### src/rtl/ps2_host_tx.sv
// ---------------------------------------------------------------------------
// ps2_host_tx
//   Host-to-device PS/2 transmitter. Sends one command byte (e.g. 0xED
//   set-LEDs, 0xFF reset) from the system to the keyboard. Everything runs in
//   the system clock domain. The PS/2 clock and data pads are oversampled
//   through synchronisers. Both lines are driven open-drain: a drive output of
//   1 pulls the pad low, and 0 releases it.
//
//   Frame on the wire: start 0, d[0]..d[7] LSB first, odd parity, stop 1,
//   then the device's ack 0.
//
// Parameters
//   INHIBIT_CYCLES  system clocks the PS/2 clock is held low before the
//                   request-to-send (100 us at 50 MHz with the default)
//   TIMEOUT_CYCLES  maximum clocks from clock release to ack; only used
//                   when PS2_TX_TIMEOUT_EN is defined
//   SYNC_STAGES     synchroniser depth on ps2_nclk / ndata (minimum 2)
//
// Build option
//   PS2_TX_TIMEOUT_EN  when defined, a watchdog runs from REQ through ACK.
//                      It aborts a stalled transfer and pulses timeout.
//                      When undefined, timeout is tied to 0 and the block
//                      waits for the device indefinitely.
//
// Ports
//   Clk             system clock, rising edge
//   nReset          asynchronous active-low reset
//   tx_data[7:0]    byte to send, captured on tx_valid && tx_ready
//   tx_valid        send request
//   tx_ready        idle and able to accept a byte
//   ps2_nclk        sampled level of the PS/2 clock pad
//   ndata           sampled level of the PS/2 data pad
//   clk_drive_low   1 = pull PS/2 clock pad low
//   data_drive_low  1 = pull PS/2 data pad low
//   busy            high from byte acceptance until return to IDLE
//   done            one-cycle pulse: device acked the frame
//   ack_error       one-cycle pulse: device did not ack
//   timeout         one-cycle pulse: transfer aborted by the watchdog
// ---------------------------------------------------------------------------
module ps2_host_tx #(
  parameter int INHIBIT_CYCLES = 5000,
  parameter int TIMEOUT_CYCLES = 750000,
  parameter int SYNC_STAGES    = 2
) (
  input  logic       Clk,
  input  logic       nReset,
  input  logic [7:0] tx_data,
  input  logic       tx_valid,
  output logic       tx_ready,
  input  logic       ps2_nclk,
  input  logic       ndata,
  output logic       clk_drive_low,
  output logic       data_drive_low,
  output logic       busy,
  output logic       done,
  output logic       ack_error,
  output logic       timeout
);

  // Synchroniser depth is clamped to the metastability-safe minimum.
  localparam int SYNC_N = (SYNC_STAGES < 2) ? 2 : SYNC_STAGES;

  // The inhibit counter runs 0 .. INH_N-1.
  localparam int INH_N = (INHIBIT_CYCLES < 1) ? 1 : INHIBIT_CYCLES;
  localparam int INH_W = (INH_N > 1) ? $clog2(INH_N) : 1;
  localparam logic [INH_W-1:0] INH_LAST = INH_W'(INH_N - 1);
  // The start bit goes low one cycle before the clock is released. This
  // compare value wraps when INH_N == 1. That is harmless, because the last
  // cycle then also asserts the start bit.
  localparam logic [INH_W-1:0] INH_DATA = INH_W'(INH_N - 2);

  typedef enum logic [2:0] {
    S_IDLE,
    S_INHIBIT,
    S_REQ,
    S_SHIFT,
    S_ACK,
    S_WAIT_IDLE
  } state_t;

  // -------------------------------------------------------------------------
  // Line synchronisers and fall detection
  // -------------------------------------------------------------------------
  logic [SYNC_N-1:0] clk_sync_q;
  logic [SYNC_N-1:0] dat_sync_q;
  logic              clk_prev_q;
  logic              clk_s;
  logic              dat_s;
  logic              fall;

  always_ff @(posedge Clk or negedge nReset) begin
    if (!nReset) begin
      clk_sync_q <= '1;
      dat_sync_q <= '1;
      clk_prev_q <= 1'b1;
    end else begin
      clk_sync_q <= {clk_sync_q[SYNC_N-2:0], ps2_nclk};
      dat_sync_q <= {dat_sync_q[SYNC_N-2:0], ndata};
      clk_prev_q <= clk_s;
    end
  end

  assign clk_s = clk_sync_q[SYNC_N-1];
  assign dat_s = dat_sync_q[SYNC_N-1];
  assign fall  = clk_prev_q & ~clk_s;

  // -------------------------------------------------------------------------
  // Transmit FSM
  // -------------------------------------------------------------------------
  state_t           state_q;
  logic [INH_W-1:0] inh_cnt_q;
  // The frame is shifted LSB first, with {stop, parity, d[7:0]} loaded at
  // accept. Ones are shifted in, so fall 10 naturally releases the line for
  // the stop bit.
  logic [9:0]       frame_q;
  logic [3:0]       bit_cnt_q;
  logic [3:0]       bit_cnt_d;
  logic             tx_ready_q;
  logic             busy_q;
  logic             clk_drive_low_q;
  logic             data_drive_low_q;
  logic             done_q;
  logic             ack_error_q;

`ifdef PS2_TX_TIMEOUT_EN
  localparam int TO_N = (TIMEOUT_CYCLES < 2) ? 2 : TIMEOUT_CYCLES;
  localparam int TO_W = $clog2(TO_N);
  localparam logic [TO_W-1:0] TO_LAST = TO_W'(TO_N - 1);

  logic [TO_W-1:0] to_cnt_q;
  logic            timeout_q;
  logic            in_xfer;

  // The watchdog covers everything from clock release up to the ack.
  assign in_xfer = (state_q == S_REQ) || (state_q == S_SHIFT) ||
                   (state_q == S_ACK);
`endif

  assign bit_cnt_d = bit_cnt_q + 4'd1;

  always_ff @(posedge Clk or negedge nReset) begin
    if (!nReset) begin
      state_q          <= S_IDLE;
      inh_cnt_q        <= '0;
      frame_q          <= '0;
      bit_cnt_q        <= '0;
      tx_ready_q       <= 1'b1;
      busy_q           <= 1'b0;
      clk_drive_low_q  <= 1'b0;
      data_drive_low_q <= 1'b0;
      done_q           <= 1'b0;
      ack_error_q      <= 1'b0;
`ifdef PS2_TX_TIMEOUT_EN
      to_cnt_q         <= '0;
      timeout_q        <= 1'b0;
`endif
    end else begin
      done_q      <= 1'b0;
      ack_error_q <= 1'b0;
`ifdef PS2_TX_TIMEOUT_EN
      timeout_q   <= 1'b0;
`endif

      case (state_q)
        S_IDLE: begin
          if (tx_valid) begin
            frame_q         <= {1'b1, ~^tx_data, tx_data};
            inh_cnt_q       <= '0;
            clk_drive_low_q <= 1'b1;
            tx_ready_q      <= 1'b0;
            busy_q          <= 1'b1;
            state_q         <= S_INHIBIT;
          end
        end

        // Clock is held low for INH_N cycles, counted from the accept edge.
        S_INHIBIT: begin
          if (inh_cnt_q == INH_LAST) begin
            clk_drive_low_q  <= 1'b0;
            data_drive_low_q <= 1'b1;
            state_q          <= S_REQ;
          end else begin
            if (inh_cnt_q == INH_DATA) begin
              data_drive_low_q <= 1'b1;
            end
            inh_cnt_q <= inh_cnt_q + INH_W'(1);
          end
        end

        // Falls seen before the clock was released must not count.
        S_REQ: begin
          bit_cnt_q <= '0;
          state_q   <= S_SHIFT;
        end

        S_SHIFT: begin
          if (fall) begin
            bit_cnt_q        <= bit_cnt_d;
            data_drive_low_q <= ~frame_q[0];
            frame_q          <= {1'b1, frame_q[9:1]};
            if (bit_cnt_d == 4'd10) begin
              state_q <= S_ACK;
            end
          end
        end

        // Fall 11: the device should be holding data low as its ack.
        S_ACK: begin
          if (fall) begin
            if (!dat_s) begin
              done_q <= 1'b1;
            end else begin
              ack_error_q <= 1'b1;
            end
            state_q <= S_WAIT_IDLE;
          end
        end

        S_WAIT_IDLE: begin
          if (clk_s && dat_s) begin
            tx_ready_q <= 1'b1;
            busy_q     <= 1'b0;
            state_q    <= S_IDLE;
          end
        end

        default: begin
          state_q <= S_IDLE;
        end
      endcase

`ifdef PS2_TX_TIMEOUT_EN
      // The counter is zero on REQ entry because it is cleared while idle.
      // If fall 11 lands on the expiry cycle, the ack wins and the timeout
      // is suppressed.
      if (state_q == S_IDLE) begin
        to_cnt_q <= '0;
      end else if (in_xfer) begin
        to_cnt_q <= to_cnt_q + TO_W'(1);
        if ((to_cnt_q == TO_LAST) && !((state_q == S_ACK) && fall)) begin
          clk_drive_low_q  <= 1'b0;
          data_drive_low_q <= 1'b0;
          timeout_q        <= 1'b1;
          state_q          <= S_WAIT_IDLE;
        end
      end
`endif
    end
  end

  assign tx_ready       = tx_ready_q;
  assign busy           = busy_q;
  assign clk_drive_low  = clk_drive_low_q;
  assign data_drive_low = data_drive_low_q;
  assign done           = done_q;
  assign ack_error      = ack_error_q;

`ifdef PS2_TX_TIMEOUT_EN
  assign timeout = timeout_q;
`else
  localparam int unused_timeout_cycles = TIMEOUT_CYCLES;
  assign timeout = 1'b0;
`endif

endmodule

### config.mk
export PLATFORM = ihp-sg13g2
export DESIGN_NAME = ps2_host_tx
export DESIGN_NICKNAME = d
export VERILOG_FILES = /design/src/rtl/ps2_host_tx.sv
export SDC_FILE = /design/constraint.sdc
export NUM_CORES = 1
export LEC_CHECK = 0
export BUFFER_PORTS_ARGS = -buffer_cell sg13g2_buf_4
export CAP_MARGIN = 40
export CORE_UTILIZATION = 55
export CTS_CLUSTER_DIAMETER = 60
export DETAILED_ROUTE_END_ITERATION = 10
export PLACE_DENSITY = 0.86
export SLEW_MARGIN = 5
export SYNTH_ARGS = -nofsm -noshare
export SYNTH_HDL_FRONTEND = slang
export SYNTH_SLANG_ARGS = --single-unit
### constraint.sdc
create_clock -name Clk -period 2.4 [get_ports Clk]
set_input_delay 0.36 -clock Clk [delete_from_list [all_inputs] [get_ports Clk]]
set_output_delay 0.36 -clock Clk [all_outputs]
set_load 0.005 [all_outputs]
==> results of run 1 <==
==> worst register-to-register path, stage by stage (launching register included) <==
cell      delay [ns]
dfrbpq_1        0.23
buf_1           0.16
inv_1           0.09
nand2_1         0.07
nor3_2          0.06
nor2_1          0.25
buf_1           0.21
mux2_1          0.19
==> final cells by class <==
class | count | area (µm²)
multi-input combinational | 141 | 1570
fill | 329 | 2340
sequential | 41 | 2010
clock inverter | 7 | 38.1
timing repair buffer | 34 | 377
tie | 1 | 7.26
clock buffer | 9 | 131
inverter | 14 | 76.2
==> metal layers <==
layer | vias up | global-route usage, %
Metal1 | 813 | -
Metal2 | 673 | 15.1
Metal3 | 20 | 8.46
Metal4 | 2 | 0.103
Metal5 | - | 0
==> registers in the layout (all words and copies together) (netlist names) <==
signal          count
ack_error           1
bit_cnt_q           4
busy                1
clk_drive_low       1
clk_prev_q          1
clk_sync_q          2
dat_sync_q          2
data_drive_low      1
done                1
frame_q            10
inh_cnt_q          13
state_q             3
tx_ready            1
==> metrics by stage <==
step	hold WS, ns	cell area (µm²)	util [%]
6_report	0.191	4210	64.3
5_1_grt	0.196	4210	64.3
4_1_cts	0.193	4210	64.3
3_5_place_dp	0.184	4040	61.7
3_3_place_gp	0.184	4040	61.7
2_1_floorplan	0.184	3780	-
==> layout by cell type, fill, tap and decap left out, types with 4 or more instances in the layout <==
master	count
dfrbpq_1	41
buf_4	27
nor2_1	23
inv_1	21
mux2_1	21
buf_1	16
nand2_1	15
xnor2_1	13
nand4_1	9
o21ai_1	8
nand3_1	6
a22oi_1	6
nor2b_1	5
a21o_1	5
a21oi_1	5
nor3_1	4
==> logic make-up after synthesis <==
group	Yosys count	share of synthesized area (%)
buffers and inverters	23	5.04
AO/OA/AOI/OAI	25	6.90
XOR/XNOR	16	6.14
flip-flops	41	53.1
multiplexers	21	10.1
other	1	0.192
AND/OR/NAND/NOR	79	18.5
==> path summary, 6_finish.rpt <==
| path | start | endpoint | slack (ns) | depth (start not counted) |
|---|---|---|---|---|
| min reg2reg | clk_sync_q[0] | clk_sync_q[1] | 0.19 | 0 |
| min | clk_sync_q[0] | clk_sync_q[1] | 0.19 | 0 |
| min in group asynchronous | nReset | inh_cnt_q[7] | 0.33 | 1 |
| max in group asynchronous | nReset | inh_cnt_q[0] | 1.58 | 3 |
| max | state_q[2] | frame_q[5] | 1.03 | 7 |
| max reg2reg | state_q[2] | frame_q[5] | 1.03 | 7 |
==> power breakdown <==
| group | internal (mW) | switching [mW] |
|---|---|---|
| Sequential | 0.913 | 0.00138 |
| Clock | 0.146 | 0.155 |
| Combinational | 0.0215 | 0.0208 |
==> results.py, run 1 <==
metrics = {
    "run_status": {
        "status": "complete, no violations",
    },
    "timing": {
        "tns_ns": 0,
        "drv_fanout": 0,
        "rsz0062_at_grt": "no",
        "fin_crit_sh_pct": 57.2,
        "setup_ws_ns": 1.03,
        "fin_crit_ns": 1.37,
        "tightestPinTransition_ns": 0.288,
        "final.setup_skew_ns": 0.00371,
        "hold_viol": 0,
        "slew_violations": 0,
        "slew_headroom_pct": 88.5,
        "finalSetupViolations": 0,
        "fmax_mhz": 729,
    },
    "detailed_routing": {
        "wl_per_cell_um": 21.0,
        "viasPerCell": 6.11,
        "metal2Wirelength_um": 2750,
        "top_layer": "Metal5",
        "ant_nets": 0,
        "drc": 0,
        "metal3_wirelength_um": 2290,
        "drt_iter0_markers": 105,
        "dr_total_vias": 1508,
        "drtPass1Iterations": 4,
        "metal4WireLength_um": 127,
        "routed_wl_um": 5180,
    },
    "logic_synthesis": {
        "yosys.area.top_type_share_pct": 53.1,
        "yosysMostFrequentCell": "dfrbpq_1",
        "yosys.area.top_type": "dfrbpq_1",
        "syn_inst": 206,
        "synth_seq_cells": 41,
        "syn_avg_cell_area_um2": 18.4,
        "synth_commonest_cells": "dfrbpq_1 (41), nor2_1 (23), mux2_1 (21), nand2_1 (15), inv_1 (14)",
        "synth_area_leaders": "dfrbpq_1 (53%), mux2_1 (10%), xnor2_1 (5.0%)",
        "yosysSeqAreaShare_pct": 53.1,
        "syn_area_um2": 3780,
        "synthFlopType": "dfrbpq_1",
        "synth_nets": 219,
        "synth_cell_types": 31,
        "synth_warnings": 1,
    },
    "placed_design": {
        "gp_congestion": 0.466,
        "dp_cells": 231,
        "port-buffer-count": 18,
        "pre_cts_ws_ns": 1.05,
        "dp_hpwl_um": 3920,
    },
    "floorplan": {
        "die_h_um": 118,
        "ios": 20,
        "die_x_um": 118,
        "core_um2": 6550,
        "die_area_um2": 13900,
        "start_util_pct": 57.7,
        "rows": 21,
        "tap_cells": 0,
    },
    "global_routing": {
        "grt_first_pass_wirelength_um": 8880,
        "antenna_found_initial": 0,
        "grt_max_degree": 9,
        "grt_pass1_vias": 1531,
        "grt_usage_pct": 5.69,
        "grt-ovfl-total": 0,
    },
    "clock_network": {
        "htree_levels": 3,
        "cts_tree": "built",
        "cts_resized": 0,
        "cts_hold_buffers": 0,
        "clock-sinks": 41,
        "postCtsSetupBuffers": 0,
        "root_buffer": "buf_4",
        "clkLatencyLatePin_ns": 0.23,
        "clk_path_buf_depth": 2,
        "clk_pin_slew_worst_paths_ns": 0.05,
        "numCtsBuffers": 9,
    },
    "layout": {
        "instances_no_fill": 247,
        "antenna_cells": 0,
        "final_nets": 255,
        "drive_gt1_share_pct": 11.7,
        "area_growth_pct": 11.4,
    },
    "worst_setup_path": {
        "critPathMaxStageDelay_ns": 0.25,
        "cp_top_family": "buffers and inverters",
        "path_class": "reg -> reg",
        "cp.buffers_inverters": 3,
        "crit_arrival_ns": 1.48,
        "required_ns": 2.51,
        "critical_path.most_common_cell": "buf_1",
        "critical_path.endpoint_type": "flop",
        "critPathMaxFanout": 6,
        "worstPathCellList": "buf_1 -> inv_1 -> nand2_1 -> nor3_2 -> nor2_1 -> buf_1 -> mux2_1",
        "slowest_stage": "nor2_1",
        "startpoint_type": "flop",
    },
    "min_path": {
        "worstHoldPathType": "reg -> reg",
    },
    "power": {
        "power_leakage_nw": 168,
        "power_mw": 1.26,
        "power_density_nw_per_um2": 299,
        "vdd_ir_drop_max_v": 0.00147,
    },
    "job": {
        "maxCapViolations": 0,
    },
}
No activity file was read; power rests on OpenSTA's default activity.
==> run 2: changes to the inputs <==
Clock period 2.4 ns to 1.4 ns, I/O delays scaled along.
==> run 2 against run 1 <==
Wire length rose by 3.9%. Final area rose by 0.56%. Hold slack got worse by 0.089 ns. Power is 71% higher. First-iteration DRC count decreased by 7.6%. Critical path depth decreased by 2. Flip-flop and latch count unchanged. Sequential share of layout area decreased by 0.27 points. Fmax grew 10%. Final cell count is 1.2% higher. Die area unchanged. Critical path type unchanged. Largest power group unchanged. Highest routed layer is now Metal4.
==> results.py, run 2 (synthesis gave the netlist of run 1 again) <==
metrics = {
    "floorplan": {
        "tap_cells": 0,
        "core_um2": 6550,
        "die_x_um": 118,
        "start_util_pct": 57.7,
        "ios": 20,
        "die_h_um": 118,
        "rows": 21,
        "die_area_um2": 13900,
    },
    "layout": {
        "multi_input_area_um2": 1570,
        "final_nets": 258,
        "regMostFlops": "inh_cnt_q",
        "post-route-util_pct": 64.6,
        "nFillCells": 306,
        "reg.largest.list": "inh_cnt_q: 13 flops, frame_q: 10 flops, bit_cnt_q: 4 flops",
        "antenna_cells": 0,
        "layout_commonest_cell": "dfrbpq_1",
        "regArea_um2": 2010,
        "largest_reg_flops": 13,
        "drive_gt1_share_pct": 12.0,
        "area_growth_pct": 12.0,
        "postLayoutCellArea_um2": 4240,
        "layout_common_cells": "dfrbpq_1 (41), buf_4 (27), nor2_1 (23)",
    },
    "detailed_routing": {
        "drtPass1Iterations": 4,
        "drc": 0,
        "routed_wl_um": 5380,
        "ant_nets": 0,
        "drt_iter0_markers": 97,
        "wl_per_cell_um": 21.5,
        "viasPerCell": 6.07,
        "dr_total_vias": 1518,
    },
    "placed_design": {
        "gp_congestion": 0.482,
        "dp_hpwl_um": 4060,
        "place_area_um2": 4070,
        "port-buffer-count": 18,
    },
    "worst_setup_path": {
        "critPathMaxFanout": 5,
        "path_class": "reg -> reg",
        "crit_arrival_ns": 1.34,
        "required_ns": 1.49,
        "startpoint_type": "flop",
        "critical_path.endpoint_type": "flop",
    },
    "clock_network": {
        "cts_resized": 0,
        "root_buffer": "buf_4",
        "cts_hold_buffers": 0,
        "clk_path_buf_depth": 2,
        "clk_pin_slew_worst_paths_ns": 0.04,
        "numCtsBuffers": 9,
        "clkLatencyLatePin_ns": 0.22,
        "htree_levels": 3,
        "postCtsSetupBuffers": 0,
        "cts_tree": "built",
        "clock-sinks": 41,
    },
    "timing": {
        "fin_crit_sh_pct": 88.8,
        "rsz0062_at_grt": "no",
        "final.setup_skew_ns": 0.00398,
        "fmax_mhz": 805,
        "slew_violations": 0,
        "drv_fanout": 0,
        "slew_headroom_pct": 85.3,
        "finalSetupViolations": 0,
        "tightestPinTransition_ns": 0.369,
        "tns_ns": 0,
        "fin_crit_ns": 1.24,
        "hold_viol": 0,
    },
    "global_routing": {
        "metal3_usage_pct": 9.00,
        "grt-ovfl-total": 0,
        "grt_use_metal4_pct": 0,
        "grt_max_degree": 9,
        "grt_usage_pct": 5.95,
        "metal2_usage_pct": 15.7,
        "busiest_layer": "Metal2",
        "antenna_found_initial": 0,
        "grt_first_pass_wirelength_um": 9340,
        "grt_pass1_vias": 1563,
    },
    "job": {
        "maxCapViolations": 0,
    },
    "power": {
        "power_leakage_nw": 172,
        "power_density_nw_per_um2": 508,
        "power_mw": 2.15,
        "vdd_ir_drop_max_v": 0.00431,
    },
    "min_path": {
        "worstHoldPathType": "in -> reg",
    },
    "run_status": {
        "status": "complete, no violations",
    },
}
-- run 2: cell types whose count changed in the layout (fill, tap and decap cells not counted), sizes merged --
cell | previous run | this run
buf | 43 | 46
-- run 2: worst paths after layout --
| path | from | endpoint | slack, ns | cells after the start |
|---|---|---|---|---|
| min reg2reg | dat_sync_q[0] | dat_sync_q[1] | 0.20 | 0 |
| max in group asynchronous | nReset | tx_ready | 0.85 | 3 |
| max | inh_cnt_q[7] | inh_cnt_q[2] | 0.16 | 5 |
| min in group asynchronous | nReset | frame_q[4] | 0.20 | 1 |
| max reg2reg | inh_cnt_q[7] | inh_cnt_q[2] | 0.16 | 5 |
| min | ps2_nclk | clk_sync_q[0] | 0.10 | 2 |
-- run 2: layout make-up --
type,count,area share (%)
clock buffer,9,3.08
clock inverter,7,0.899
inverter,14,1.80
multi-input combinational,141,37.2
sequential,41,47.4
tie,1,0.171
timing repair buffer,37,9.46
-- run 2: metal layers --
metal	part of all wire, %	routed length (µm)
Metal2	55	2960
Metal5	0	0
Metal4	2.7	147
Metal3	42	2270
-- run 2: power by group --
part	switching [mW]	total [mW]	internal (mW)
Sequential	0.00224	1.57	1.57
Clock	0.260	0.511	0.251
Combinational	0.0370	0.0750	0.0380
-- run 2: per-stage QoR --
step	std cells	worst slack, ns	hold slack, ns
finish	250	0.157	0.102
global route	250	0.0571	0.0775
CTS	250	0.150	0.0906
detailed placement	234	0.178	0.185
global placement	234	0.184	0.185
floorplan	206	0.323	0.184
-- run 2: critical path, cell delays in order, from the launching register on --
cell      delay [ns]
dfrbpq_1        0.22
nand3_1         0.16
or4_1           0.22
nor3_1          0.28
or3_1           0.17
a21oi_1         0.07
==> run 3: changes to the inputs <==
Settings changed: CTS_BUF_LIST set to sg13g2_buf_8.
==> run 3 against run 2 <==
Combinational power is essentially flat. Via count shrank 1.4%. Sequential power is essentially flat. Register-to-register slack is essentially flat. Count of clock-buffer cells in the layout is the same. Non-clock buffer count is the same. Fmax grew 0.11%. Die area is the same. First-iteration DRC count shrank 4.1%.
==> results.py, run 3 (synthesis gave the netlist of run 1 again) <==
metrics = {
    "layout": {
        "drive_gt1_share_pct": 12.0,
        "postLayoutCellArea_um2": 4320,
        "antenna_cells": 0,
        "reg.largest.list": "inh_cnt_q: 13 flops, frame_q: 10 flops, bit_cnt_q: 4 flops",
        "layout_commonest_cell": "dfrbpq_1",
        "layout_common_cells": "dfrbpq_1 (41), nor2_1 (23), inv_1 (21), mux2_1 (21)",
        "post-route-util_pct": 65.9,
        "regMostFlops": "inh_cnt_q",
        "final_nets": 258,
        "area_growth_pct": 14.2,
        "instances_no_fill": 250,
        "largest_reg_flops": 13,
    },
    "power": {
        "p_sw_uw": 339,
        "clkPwrFrac_pct": 32.3,
        "power_density_nw_per_um2": 564,
        "vdd_ir_drop_max_v": 0.00482,
        "sw_frac_of_total_pct": 13.9,
        "power_leakage_nw": 170,
        "p_int_mw": 2.10,
        "pwr-share-seq_pct": 64.6,
        "p_comb_share_pct": 3.1,
    },
    "clock_network": {
        "htree_levels": 3,
        "cts_tree": "built",
        "postCtsSetupBuffers": 0,
        "numCtsBuffers": 9,
        "cts_hold_buffers": 0,
        "root_buffer": "buf_8",
        "clock-sinks": 41,
        "clkLatencyLatePin_ns": 0.17,
        "clk_pin_slew_worst_paths_ns": 0.03,
        "clk_path_buf_depth": 2,
        "cts_resized": 0,
    },
    "worst_setup_path": {
        "required_ns": 1.44,
        "critical_path.endpoint_type": "flop",
        "cp.buffers_inverters": 0,
        "r2r_slack_ns": 0.16,
        "startpoint_type": "flop",
        "worstPathCellList": "nand3_1 -> or4_1 -> nor3_1 -> or3_1 -> a21oi_1",
        "slowest_stage": "nor3_1",
        "critPathMaxStageDelay_ns": 0.28,
        "crit_arrival_ns": 1.28,
        "critPathMaxFanout": 5,
        "path_class": "reg -> reg",
        "cp_top_family": "simple AND/OR/NAND/NOR gates",
    },
    "detailed_routing": {
        "drt_iter0_markers": 93,
        "viasPerCell": 5.99,
        "ant_nets": 0,
        "drc": 0,
        "wl_per_cell_um": 21.7,
        "dr_total_vias": 1497,
        "routed_wl_um": 5420,
        "drtPass1Iterations": 4,
    },
    "timing": {
        "tns_ns": 0,
        "hold_viol": 0,
        "slew_violations": 0,
        "fmax_mhz": 806,
        "finalSetupViolations": 0,
        "tightestPinTransition_ns": 0.369,
        "fin_crit_ns": 1.24,
        "drv_fanout": 0,
        "rsz0062_at_grt": "no",
        "slew_headroom_pct": 85.3,
        "final.setup_skew_ns": 0.00256,
        "fin_crit_sh_pct": 88.7,
    },
    "job": {
        "maxCapViolations": 0,
    },
    "global_routing": {
        "grt_first_pass_wirelength_um": 9340,
        "grt_usage_pct": 5.97,
        "antenna_found_initial": 0,
        "grt_max_degree": 9,
        "grt-ovfl-total": 0,
        "grt_pass1_vias": 1566,
    },
    "floorplan": {
        "ios": 20,
        "rows": 21,
        "die_h_um": 118,
        "core_um2": 6550,
        "die_x_um": 118,
        "tap_cells": 0,
        "die_area_um2": 13900,
        "start_util_pct": 57.7,
    },
    "placed_design": {
        "place_area_um2": 4070,
        "gp_congestion": 0.482,
        "port-buffer-count": 18,
        "dp_hpwl_um": 4060,
        "dp_cells": 234,
    },
    "run_status": {
        "status": "complete, no violations",
    },
    "min_path": {
        "worstHoldPathType": "in -> reg",
    },
}
[run 3: path summary, 6_finish.rpt]
check,startpoint,end,cells after the start
max,inh_cnt_q[7],inh_cnt_q[2],5
min,ps2_nclk,clk_sync_q[0],2
max reg2reg,inh_cnt_q[7],inh_cnt_q[2],5
min reg2reg,dat_sync_q[0],dat_sync_q[1],0
max in group asynchronous,nReset,tx_ready,3
min in group asynchronous,nReset,frame_q[4],1
[run 3: metrics by stage]
step                worst slack (ns)  total power, mW  hold slack [ns]
detailed placement             0.178             1.66            0.185
floorplan                      0.323             1.62            0.184
global placement               0.184             1.66            0.185
finish                         0.159             2.43            0.158
global route                  0.0664             2.51            0.145
CTS                            0.153             2.45            0.151
[run 3: per-layer routing]
layer   GRT usage (%)  routed length, µm  up-vias  share of wire [%]
Metal5              0                  6        -               0.11
Metal4              0                 71        2                1.3
Metal3           9.10               2290       20                 42
Metal2           15.6               3050      652                 56
Metal1              -                  -      823                  -
[run 3: area by class of cell]
class / count / area [µm²]
Inverter: 14 / 76.2
Multi-Input combinational cell: 141 / 1570
Tie cell: 1 / 7.26
Clock inverter: 7 / 38.1
Timing Repair Buffer: 37 / 401
Clock buffer: 9 / 212
Sequential cell: 41 / 2010
Fill cell: 301 / 2240
[run 3: power by group through the flow]
stage               Combinational (mW)  Clock [mW]  Sequential (mW)
floorplan                       0.0301           0             1.59
global placement                0.0737           0             1.59
detailed placement              0.0749           0             1.59
CTS                             0.0754       0.804             1.57
global route                    0.0823       0.859             1.57
finish                          0.0749       0.786             1.57
